**src/rtl/ahb_master_arbiter.sv**
```systemverilog
// ahb_master_arbiter: two-master AHB arbiter, M0 priority with a burst-count fairness cap for M1.
module ahb_master_arbiter #(
  parameter int MAX_M0_BURSTS = 4
) (
  input  logic        HCLK,
  input  logic        HRESET_N,
  input  logic [31:0] M0_HADDR,
  input  logic [2:0]  M0_HBURST,
  input  logic [1:0]  M0_HTRANS,
  input  logic        M0_HWRITE,
  input  logic [31:0] M0_HWDATA,
  output logic        M0_HREADY,
  output logic        M0_HRESP,
  output logic [31:0] M0_HRDATA,
  input  logic [31:0] M1_HADDR,
  input  logic [2:0]  M1_HBURST,
  input  logic [1:0]  M1_HTRANS,
  input  logic        M1_HWRITE,
  input  logic [31:0] M1_HWDATA,
  output logic        M1_HREADY,
  output logic        M1_HRESP,
  output logic [31:0] M1_HRDATA,
  output logic [31:0] HADDR,
  output logic [2:0]  HBURST,
  output logic [1:0]  HTRANS,
  output logic        HWRITE,
  output logic [31:0] HWDATA,
  input  logic [31:0] HRDATA,
  input  logic        HREADY,
  input  logic        HRESP,
  output logic [1:0]  GRANT
);
  localparam int CW = $clog2(MAX_M0_BURSTS + 1);
  typedef enum logic [1:0] {NONE, OWN0, OWN1} state_t;
  state_t state, state_nx, pick;
  logic [1:0] dp;
  logic [4:0] beat, len;
  logic incr;
  logic [CW-1:0] m0_cnt, m0_cnt_nx;
  logic m0_req, m1_req, acc, nonseq_acc, seq_acc, idle_acc, fixed_end, burst_end, rearb;
  assign m0_req = M0_HTRANS != 2'd0;
  assign m1_req = M1_HTRANS != 2'd0;
  assign GRANT  = {state == OWN1, state == OWN0};
  assign HADDR  = state == OWN0 ? M0_HADDR  : state == OWN1 ? M1_HADDR  : '0;
  assign HBURST = state == OWN0 ? M0_HBURST : state == OWN1 ? M1_HBURST : '0;
  assign HTRANS = state == OWN0 ? M0_HTRANS : state == OWN1 ? M1_HTRANS : '0;
  assign HWRITE = state == OWN0 ? M0_HWRITE : state == OWN1 && M1_HWRITE;
  assign HWDATA = dp[0] ? M0_HWDATA : dp[1] ? M1_HWDATA : '0;
  assign M0_HRDATA = HRDATA;
  assign M1_HRDATA = HRDATA;
  assign M0_HRESP  = dp[0] & HRESP;
  assign M1_HRESP  = dp[1] & HRESP;
  // Masters held off while waiting; forced ready during reset regardless of requests.
  assign M0_HREADY = !HRESET_N ? 1'b1 : (GRANT[0] || dp[0]) ? HREADY : !m0_req;
  assign M1_HREADY = !HRESET_N ? 1'b1 : (GRANT[1] || dp[1]) ? HREADY : !m1_req;
  // An ERROR response freezes burst tracking and arbitration until the owner goes IDLE.
  assign acc        = HREADY & ~HRESP;
  assign nonseq_acc = acc && HTRANS == 2'd2;
  assign seq_acc    = acc && HTRANS == 2'd3;
  assign idle_acc   = acc && HTRANS == 2'd0;
  assign len        = HBURST == 3'd1 ? 5'd0 : HBURST == 3'd0 ? 5'd1 : 5'd2 << HBURST[2:1];
  assign fixed_end  = (nonseq_acc && HBURST == 3'd0) || (seq_acc && !incr && beat == 5'd1);
  assign burst_end  = fixed_end || (idle_acc && incr);
  assign rearb      = state == NONE || fixed_end || idle_acc;
  assign m0_cnt_nx  = m0_cnt + CW'(state == OWN0 && burst_end && m1_req && m0_cnt < CW'(MAX_M0_BURSTS));
  always_comb begin
    pick = (!m0_req && !m1_req) ? NONE
         : (m1_req && (!m0_req || m0_cnt_nx >= CW'(MAX_M0_BURSTS))) ? OWN1 : OWN0;
    state_nx = rearb ? pick : state;
  end
  always_ff @(posedge HCLK or negedge HRESET_N) begin
    if (!HRESET_N) begin
      state  <= NONE;
      dp     <= 2'b00;
      beat   <= '0;
      incr   <= 1'b0;
      m0_cnt <= '0;
    end else begin
      state  <= state_nx;
      m0_cnt <= (state_nx == OWN1 || !m1_req) ? '0 : m0_cnt_nx;
      if (HREADY) dp <= HTRANS[1] ? GRANT : 2'b00;
      if (nonseq_acc) begin
        beat <= HBURST == 3'd1 ? 5'd0 : len - 5'd1;
        incr <= HBURST == 3'd1;
      end else if (seq_acc && !incr && beat != 5'd0) begin
        beat <= beat - 5'd1;
      end else if (idle_acc) begin
        beat <= '0;
        incr <= 1'b0;
      end
    end
  end
endmodule

```
**config.mk**
```make
export PLATFORM = asap7
export DESIGN_NAME = ahb_master_arbiter
export DESIGN_NICKNAME = d
export VERILOG_FILES = /design/src/rtl/ahb_master_arbiter.sv
export SDC_FILE = /design/constraint.sdc
export NUM_CORES = 1
export LEC_CHECK = 0
export BUFFER_PORTS_ARGS = -buffer_cell BUFx2_ASAP7_75t_R
export CAP_MARGIN = 20
export CORE_ASPECT_RATIO = 1.2
export CORE_MARGIN = 1
export CORE_UTILIZATION = 36
export CORNER = TC
export CTS_CLUSTER_DIAMETER = 25
export CTS_CLUSTER_SIZE = 30
export DETAILED_ROUTE_END_ITERATION = 7
export GPL_TIMING_DRIVEN = 0
export PLACE_DENSITY = 0.95
export SETUP_SLACK_MARGIN = 30.0
export SYNTH_ARGS = -nofsm -noshare
export SYNTH_HDL_FRONTEND = slang
export SYNTH_SLANG_ARGS = --single-unit
```
**constraint.sdc**
```tcl
# times in ps, capacitances in fF
create_clock -name HCLK -period 880 [get_ports HCLK]
set_input_delay 132 -clock HCLK [delete_from_list [all_inputs] [get_ports HCLK]]
set_output_delay 132 -clock HCLK [all_outputs]
set_load 2 [all_outputs]
```
# ---- Word-level counts from Yosys, hierarchy flattened
# Cells that the tools add are included.
dict set report word_totals {
  register_bits 13
  romBits 0
  mem_count 0
  word_cells 84
  inputBits 176
  out_inout_bits 140
  latchBits 0
  mem_bits_rw 0
}
dict set report op_classes {
  div_mod_pow 0
  n_mul 0
  n_addsub 3
  n_reduce_logical 34
  shifts 1
  order_cmp 2
  eq_ne 8
  n_mux 27
  bitwise 4
}
# op count
set op_table {}
lappend op_table {{$mux W32} 4}
lappend op_table {{$mux W5} 6}
lappend op_table {{$logic_and A1 B1 Y1} 14}
lappend op_table {{$mux W2} 6}
lappend op_table {{$sub A5 B1 Y5 const B} 2}
lappend op_table {{$mux W3} 3}
lappend op_table {{$eq A2 B2 Y1 const B} 4}
lappend op_table {{$logic_or A1 B1 Y1} 8}
lappend op_table {{$mux W1} 8}
lappend op_table {{$reduce_bool A2 Y1} 3}
lappend op_table {{$eq A5 B1 Y1 const B} 1}
lappend op_table {{$reduce_bool A5 Y1} 1}
lappend op_table {{$shl A2 B2 Y5 const A} 1}
lappend op_table {{$logic_not A2 Y1} 2}
lappend op_table {{$add A3 B1 Y3} 1}
lappend op_table {{$and A1 B1 Y1} 3}
lappend op_table {{$eq A3 B1 Y1 const B} 1}
lappend op_table {{$ge A3 B3 Y1 const B} 1}
lappend op_table {{$logic_not A1 Y1} 3}
lappend op_table {{$logic_not A3 Y1} 1}
lappend op_table {{$lt A3 B3 Y1 const B} 1}
lappend op_table {{$reduce_bool A3 Y1} 1}
lappend op_table {{$eq A2 B1 Y1 const B} 1}
lappend op_table {{$ne A2 B2 Y1 const B} 1}
lappend op_table {{other kinds (2)} 2}

# ---- Logic depth before layout (Yosys ltp)
# Gate-level depths: netlist of run 1.
dict set report depth {
  word_depth 22
  mapped_depth 9
}

# ---- Worst setup path before layout of run 1
# Ideal clock, no wire load.
dict set report synth_timing {
  kind {input -> register}
  from {in HRESP}
  to {reg m0_cnt[1]}
  required_ps 860.4
  arrival_ps 329.5
  n_path_buf 0
  slack_ps 530.9
  stages 7
  cell_sequence {INVx1 > NAND2x1 > AOI221x1 > AOI22x1 > NAND2x2 > AND4x1 > OA211x2}
}
dict set report synth_between {
  elab_chain_len 20
  word_cells_on_any_way 26
}
# element line_no
set synth_rtl {}
lappend synth_rtl {{from (decl)} 30} ;# input logic HRESP,
lappend synth_rtl {{$not A1 Y1 (*)} 57} ;# assign acc = HREADY & ~HRESP;
lappend synth_rtl {{$and A1 B1 Y1 (*)} 57}
lappend synth_rtl {{$logic_and A1 B1 Y1} 59} ;# assign seq_acc = acc && HTRANS == 2'd3;
lappend synth_rtl {{$logic_and A1 B1 Y1 (2 in a row)} 62} ;# assign fixed_end = (nonseq_acc && HBURST == 3'd0) || (seq_acc && !incr && beat == 5'd1);
lappend synth_rtl {{$logic_or A1 B1 Y1} 62}
lappend synth_rtl {{$logic_or A1 B1 Y1} 63} ;# assign burst_end = fixed_end || (idle_acc && incr);
lappend synth_rtl {{$logic_and A1 B1 Y1 (3 in a row)} 65} ;# assign m0_cnt_nx = m0_cnt + CW'(state == OWN0 && burst_end && m1_req && m0_cnt < CW'(MAX_M0_BURSTS));
lappend synth_rtl {{$add A3 B1 Y3} 65}
lappend synth_rtl {{$ge A3 B3 Y1} 68} ;# : (m1_req && (!m0_req || m0_cnt_nx >= CW'(MAX_M0_BURSTS))) ? OWN1 : OWN0;
lappend synth_rtl {{$logic_or A1 B1 Y1} 68}
lappend synth_rtl {{$logic_and A1 B1 Y1} 68}
lappend synth_rtl {{$mux W2} 68}
lappend synth_rtl {{$mux W2} 67} ;# pick = (!m0_req && !m1_req) ? NONE
lappend synth_rtl {{$mux W2} 69} ;# state_nx = rearb ? pick : state;
lappend synth_rtl {{$eq A2 B2 Y1} 80} ;# m0_cnt <= (state_nx == OWN1 || !m1_req) ? '0 : m0_cnt_nx;
lappend synth_rtl {{$logic_or A1 B1 Y1} 80}
lappend synth_rtl {{$mux W3 (*)} 80}
lappend synth_rtl {{to (signal assigned)} 80}
lappend synth_rtl {{to (decl)} 39} ;# logic [CW-1:0] m0_cnt, m0_cnt_nx;
# Mark *: on every way between the ends. The rest lies on a longest branch, timed or not.
# A chain may end at the register's enable or synchronous reset.

# ---- Worst setup path after layout of run 1
dict set report layout_timing {
  from {reg state[0]}
  to {out HADDR[5]}
}
dict set report layout_between {
  elab_chain_len 3
  word_cells_on_any_way 4
}
# element line_no
set layout_rtl {}
lappend layout_rtl {{from (decl)} 35} ;# state_t state, state_nx, pick;
lappend layout_rtl {{from (signal assigned)} 79} ;# state <= state_nx;
lappend layout_rtl {{$eq A2 B2 Y1} 44} ;# assign HADDR = state == OWN0 ? M0_HADDR : state == OWN1 ? M1_HADDR : '0;
lappend layout_rtl {{$mux W32} 44}
lappend layout_rtl {{$mux W32 (*)} 44}
lappend layout_rtl {{to (decl)} 23} ;# output logic [31:0] HADDR,
# Marked as above.

==> summary.txt, run 1 <==
Synth
  – Yosys warning total: 1
  – Cell area after synthesis: 29.3 sq um
  – Sequential share of the synthesized area: 0.168
  – Top area cells in the synthesized netlist: AO22x1, BUFx2, DFFASRHQNx1, AND2x2, AND4x1
  – Synthesized netlist cell count: between 200 and 300
  – Number of synthesized register bits: 13
  – Cell type with the largest total area after synthesis: AO22x1
  – Number of unique standard cell types used by synthesis: 31
  – Per-instance average area after synthesis: 0.114 sq um
  – Synth top area share: 0.314

Worst setup path
  – Count of buffer and inverter cells on the critical path: 5
  – Sort of element at the start of the critical path: register
  – Slowest Stage Delay on Critical Path: 63 ps
  – Arrival time of data at the critical path endpoint: around 300 ps
  – Family with the most delay on the worst path: buffers and inverters
  – Cell with the largest stage delay on the worst path: DFFASRHQNx1
  – Endpoint class of the critical path: output pin
  – CP dominant cell by count: BUFx2
  – CP required: approximately 750 ps
  – Maximum fanout along the worst path: 10
  – Cell-by-cell trace of the critical path: BUFx6f > INVx4 > AND2x4 > BUFx2 > BUFx2 > AO22x1 > BUFx2
  – Setup Crit Path Kind: register to output pin

Pwr
  – Cell-internal power: 105 uW
  – Clk pwr share: 0.054
  – Sequential share of power: 0.124
  – LEAKAGE: 0.0432 uW
  – Switching power: 93.2 uW
  – PD cells: ~3800 mW/mm^2
  – Gate power share: 0.822
  – Fraction of power spent switching nets: 0.470
  – Peak supply drop: around 0.95 mV

Global routing
  – Global-route total usage across every layer: 0.126
  – Total congestion overflow: 0
  – Via count of the first global-routing pass: 3988
  – Maximum number of pins on one net before global-route repair: 16
  – Wire length of the first global-routing pass: approximately 1900 microns

Routing
  – Remaining antenna violation count: 0
  – Wirelength per Cell: 2.19 microns
  – Via count: 3972
  – Vias per cell: around 6.3
  – Detailed-router iteration count before antenna repair: 4
  – Number of DRC violations after detailed routing: 0
  – Wire length reported by the detailed router: 1380 microns
  – Number of DRC markers in iteration 0: 39

Final layout
  – Area overhead of the layout relative to synthesis: 80.4%
  – Fill cell count: 440
  – Utilization after layout: 0.662
  – Ant diodes: 0
  – Count of nets after finishing: 732
  – Proportion of layout cells with a drive suffix above 1: 0.723
  – Post-layout instance count excluding filler cells: 627

Timing
  – Period utilisation layout: 0.489
  – Setup Viol. Count Final: 0
  – Slew Limit Fails: 0
  – Layout Skew: 3.14 ps
  – TNS Setup: 0 ps
  – Fmax achieved: 2320 MHz
  – Number of hold violations in the final report: 0
  – Setup repair after global routing missed its margin: no
  – Post-route minimum period: 431 ps
  – Max_slew headroom: 0.617
  – Worst slew pin tran: about 120 ps
  – Min setup slack post-route: 449 ps
  – Post-Route Hold Slack: approximately 58 ps

Clock tree
  – Clock slew at reported path FFs: 27 ps
  – TritonCTS clock tree: built
  – Number of cells upsized or downsized after cts: 0
  – Sinks on the clock net: 13
  – Insertion delay to the later sink of the worst-skew pair: 43 ps
  – Worst-case clock buffer depth: 2
  – Level count of the clock H-tree: 1
  – Clock Root Buffer: BUFx2
  – Setup fix buffers added after clock tree synthesis: 0
  – Post-cts hold buffer count: 0
  – Total CTS buffers: 3

Placement
  – Buffers added on ports: about 280
  – Pre-CTS setup slack: a little under 500 ps
  – HPWL after DPL: 1260 microns
  – Number of cells in the design after placement: a little over 600
  – Weighted congestion reported at the end of routability-driven placement: between 0.5 and 0.6

Floorplan
  – Die width: 10.2 microns
  – Initial standard-cell utilization of the core: 0.367
  – Area of the core: 79.8 sq um
  – Number of standard-cell rows in the floorplan: 36
  – Count of boundary I/O pins: about 320
  – Die Area: 122 sq um
  – Die span in y: 11.9 microns

Hold path
  – Hold/Removal Path Class: register to register

Run
  – Reported max-cap violation count: 0

Run status
  – Run status: finished clean
state kept, by name, summed over array words and instances (netlist names):
signal  cells
beat        5
m0_cnt      3
dp          2
state       2
incr        1
layout by cell type, fill, tap and decap left out, drive strengths merged, types with 2 or more instances in the layout:
cell type	count
AND2	13
AO22	70
NOR3	2
AND3	4
BUF	367
AO21	7
NAND2	5
TIEHI	13
OR3	2
AOI22	5
OR2	6
DFFASRHQN	13
OA211	5
OAI21	4
INV	14
AND4	9
OA21	6
path summary, 6_finish.rpt:
check / from / to / slack (ps) / cells past startpoint
worst max-delay path: state[0] / HADDR[5] / 449 / 7
worst min-delay path: incr / incr / 58 / 1
worst max register to register: state[1] / m0_cnt[1] / 543 / 8
worst min register to register: incr / incr / 58 / 1
max in group asynchronous: HRESET_N / beat[1] / 769 / 1
min in group asynchronous: HRESET_N / beat[4] / 90 / 1
worst register-to-register path, delay by kind of cell (launching register included):
kind | cells | stage delay [ps]
compound gates | 3 | 132
buf+inv | 2 | 37
flops | 1 | 62
simple gates | 3 | 92
cell type report:
class	count	area, sq um	share of cell area
inverter	14	0.700	0.0132
tie	13	0.569	0.0108
sequential	13	4.93	0.0933
multi-input combinational	148	17.6	0.334
buffer	80	5.98	0.113
tap	72	2.10	0.0397
clock buffer	4	0.292	0.00552
timing repair buffer	283	20.6	0.390
metal layers:
metal / wire length [microns] / vias up / track usage
M7: 0 / - / 0
M1: - / 1479 / -
M5: 146 / 2 / 0.0636
M4: 270 / 171 / 0.0889
M3: 598 / 429 / 0.260
M6: 0 / 2 / 0
M2: 360 / 1889 / 0.205
cells by family (layout without fill, tap and decap cells):
logic type             Yosys count  count (layout)  synth area share
other                            1              13           0.00149
AO/OA/AOI/OAI                  102             102             0.443
XOR/XNOR                         1               1           0.00548
AND/OR/NAND/NOR                 45              45             0.154
buffers and inverters           94             381             0.228
flip-flops                      13              13             0.168
cells in the mapped netlist:
library cell,number
OA21x2,6
OR3x1,2
OR2x2,6
AO21x1,7
AOI221x1,1
AND2x2,11
NOR2x1,1
TIEHIx1,1
AO32x1,1
AND3x1,4
AOI22x1,5
OR4x1,1
INVx4,2
OA211x2,5
AO221x1,1
XOR2x2,1
AND4x1,9
AO22x1,70
OAI22x1,1
AOI211x1,1
DFFASRHQNx1,13
NAND3x1,1
BUFx2,78
INVx1,12
OAI21x1,4
BUFx6f,2
NAND2x1,4
NOR3x1,2
AND2x4,2
NAND2x2,1
AND5x1,1
through the flow:
step	total power, uW	cell area (sq um)
finish	198	52.8
global route	205	52.8
detailed placement	188	52.5
floorplan	126	29.8
CTS	198	52.8
global placement	185	52.5
power by group through the flow:
| stage | clock network, uW | logic, uW | registers (uW) |
|---|---|---|---|
| after floorplan | 0 | 102 | 24.2 |
| after global placement | 0 | 160 | 24.7 |
| after detailed placement | 0 | 163 | 24.9 |
| after CTS | 10.5 | 163 | 24.5 |
| after global routing | 11.0 | 169 | 24.8 |
| final | 10.8 | 163 | 24.6 |
(Power assumes the default switching activity.)
==> inputs of run 2 (changes only) <==
- CORE_UTILIZATION: 36 -> 31
- PLACE_DENSITY: 0.95 -> 0.9
- clock period: 880 -> 360 ps (I/O delays scaled with it)
==> summary.txt, run 2 (synthesis gave the netlist of run 1 again) <==
Run status
  – Run status: finished clean

Hold path
  – Hold/Removal Path Class: primary input to async pin

Global routing
  – Global-route total usage across every layer: 0.115 (-0.0108)
  – Total congestion overflow: 0 (unchanged)
  – Wire length of the first global-routing pass: 2030 microns (+6.3%)
  – Via count of the first global-routing pass: 3946 (-1.1%)
  – Maximum number of pins on one net before global-route repair: 16 (unchanged)

Timing
  – Layout Skew: 3.65 ps (+0.511 ps)
  – Max_slew headroom: 0.771 (+0.154)
  – Min setup slack post-route: 36.7 ps (-413 ps)
  – Slew Limit Fails: 0 (unchanged)
  – Worst slew pin tran: 73.2 ps (-49.4 ps)
  – Post-route minimum period: 323 ps
  – TNS Setup: 0 ps (unchanged)
  – Number of hold violations in the final report: 0 (unchanged)
  – Period utilisation layout: 0.898
  – Fmax achieved: around 3100 MHz
  – Setup Viol. Count Final: 0 (unchanged)
  – Setup repair after global routing missed its margin: no

Final layout
  – Count of nets after finishing: 737 (+0.68%)
  – Area overhead of the layout relative to synthesis: 84.7%
  – Regs by FF count: beat x5, m0_cnt x3
  – Max reg flops: 5 (unchanged)
  – Proportion of layout cells with a drive suffix above 1: 0.725 (+0.00248)
  – Most frequent standard cell in the layout excluding fill and tap cells: BUFx2
  – Fill cell count: 525 (+19%)
  – Commonest cells after routing, fill and taps aside: BUFx2, AO22x1, DFFASRHQNx1, TIEHIx1, INVx1
  – Ant diodes: 0 (unchanged)
  – Largest reg by FF count: beat

Routing
  – Number of DRC violations after detailed routing: 0 (unchanged)
  – Vias per cell: 6.23 (-1.7%)
  – Wirelength per Cell: 2.17 microns (-1.2%)
  – Via count: 3974 (+0.050%)
  – Wire length reported by the detailed router: 1380 microns (+0.51%)
  – Detailed-router iteration count before antenna repair: 4 (unchanged)
  – Number of DRC markers in iteration 0: 58 (+49%)
  – Remaining antenna violation count: 0 (unchanged)

Floorplan
  – Die Area: 138 sq um (+13%)
  – Count of boundary I/O pins: 316 (unchanged)
  – Area of the core: 92.7 sq um (+16%)
  – Initial standard-cell utilization of the core: 0.316 (-0.0511)
  – Die width: 10.9 microns (+6.2%)
  – Number of standard-cell rows in the floorplan: 39 (+8.3%)
  – Die span in y: 12.6 microns (+6.5%)

Worst setup path
  – Setup Crit Path Kind: register to output pin
  – Slowest Stage Delay on Critical Path: 63 ps (about the same)
  – Arrival time of data at the critical path endpoint: 269 ps (-29 ps)
  – CP required: 306 ps (-442 ps)
  – Endpoint class of the critical path: output pin
  – Sort of element at the start of the critical path: register
  – Count of buffer and inverter cells on the critical path: 5 (unchanged)
  – Family with the most delay on the worst path: buffers and inverters
  – Cell with the largest stage delay on the worst path: DFFASRHQNx1
  – Cell-by-cell trace of the critical path: BUFx6f > INVx4 > AND2x4 > BUFx12f > BUFx4f > AO22x1 > BUFx2
  – Maximum fanout along the worst path: 10 (unchanged)

Placement
  – Pre-CTS setup slack: 31.8 ps (-455 ps)
  – Buffers added on ports: 283 (unchanged)
  – Weighted congestion reported at the end of routability-driven placement: 0.589 (+3.9%)
  – HPWL after DPL: 1260 microns (+0.16%)

Pwr
  – Peak supply drop: 3.04 mV (+220%)
  – LEAKAGE: 0.0455 uW (+5.3%)
  – PD cells: 9460 mW/mm^2 (+150%)

Clock tree
  – Level count of the clock H-tree: 1 (unchanged)
  – Clock Root Buffer: BUFx2
  – Total CTS buffers: 3 (unchanged)
  – TritonCTS clock tree: built
  – Worst-case clock buffer depth: 2 (unchanged)
  – Clock slew at reported path FFs: 26 ps (about the same)
  – Post-cts hold buffer count: 0 (unchanged)
  – Insertion delay to the later sink of the worst-skew pair: 42 ps (about the same)
  – Sinks on the clock net: 13 (unchanged)

Run
  – Reported max-cap violation count: 0 (unchanged)
## run 2: changes by cell type in the layout (fill, tap and decap cells not counted), sizes merged
cell,before,now
BUF,367,372
## run 2: worst paths after layout
kind | start | end | slack, ps | cells after the start
worst max-delay path | state[0] | HADDR[4] | 37 | 7
worst min-delay path | HRESET_N | state[0] | 14 | 1
worst max register to register | state[1] | m0_cnt[0] | 47 | 9
worst min register to register | incr | incr | 60 | 1
max in group asynchronous | HRESET_N | beat[3] | 324 | 1
min in group HCLK | HREADY | dp[0] | 47 | 3
## run 2: final cells by class
type                       count  area, sq um  area share
multi-input combinational    148         17.6       0.326
sequential                    13         4.93      0.0911
inverter                      14        0.700      0.0129
clock buffer                   4        0.292     0.00539
tap                           78         2.27      0.0420
tie                           13        0.569      0.0105
buffer                        80         6.62       0.122
timing repair buffer         288         21.1       0.389
## run 2: stage by stage
step | instances | total power, uW | area [sq um] | util | hold slack (ps)
floorplan | 268 | 308 | 29.8 | - | 32.8
global placement | 629 | 455 | 52.7 | 0.569 | 59.9
detailed placement | 629 | 458 | 52.7 | 0.569 | 62.0
CTS | 634 | 492 | 53.3 | 0.575 | 14.4
global route | 638 | 531 | 54.1 | 0.584 | 13.8
finish | 638 | 512 | 54.1 | 0.584 | 14.0
## run 2: what timing repair did
item,in CTS,in global routing
gates resized for setup,10,10
setup buffers,1,4
pin swaps,1,0
setup endpoints to repair,30,29
endpoints found under the hold margin,0,0
## run 2: layer usage
layer,routed length (microns),part of all wire,track usage
M7,0,0,0
M6,0,0,0
M4,247,0.18,0.0815
M3,574,0.42,0.206
M5,135,0.098,0.0599
M2,425,0.31,0.223
## run 2: power breakdown
group | internal, uW | switching [uW] | leakage [uW]
Sequential | 47.7 | 12.1 | 0.00199
Clock | 11.3 | 14.1 | 0.000273
Combinational | 221 | 206 | 0.0432
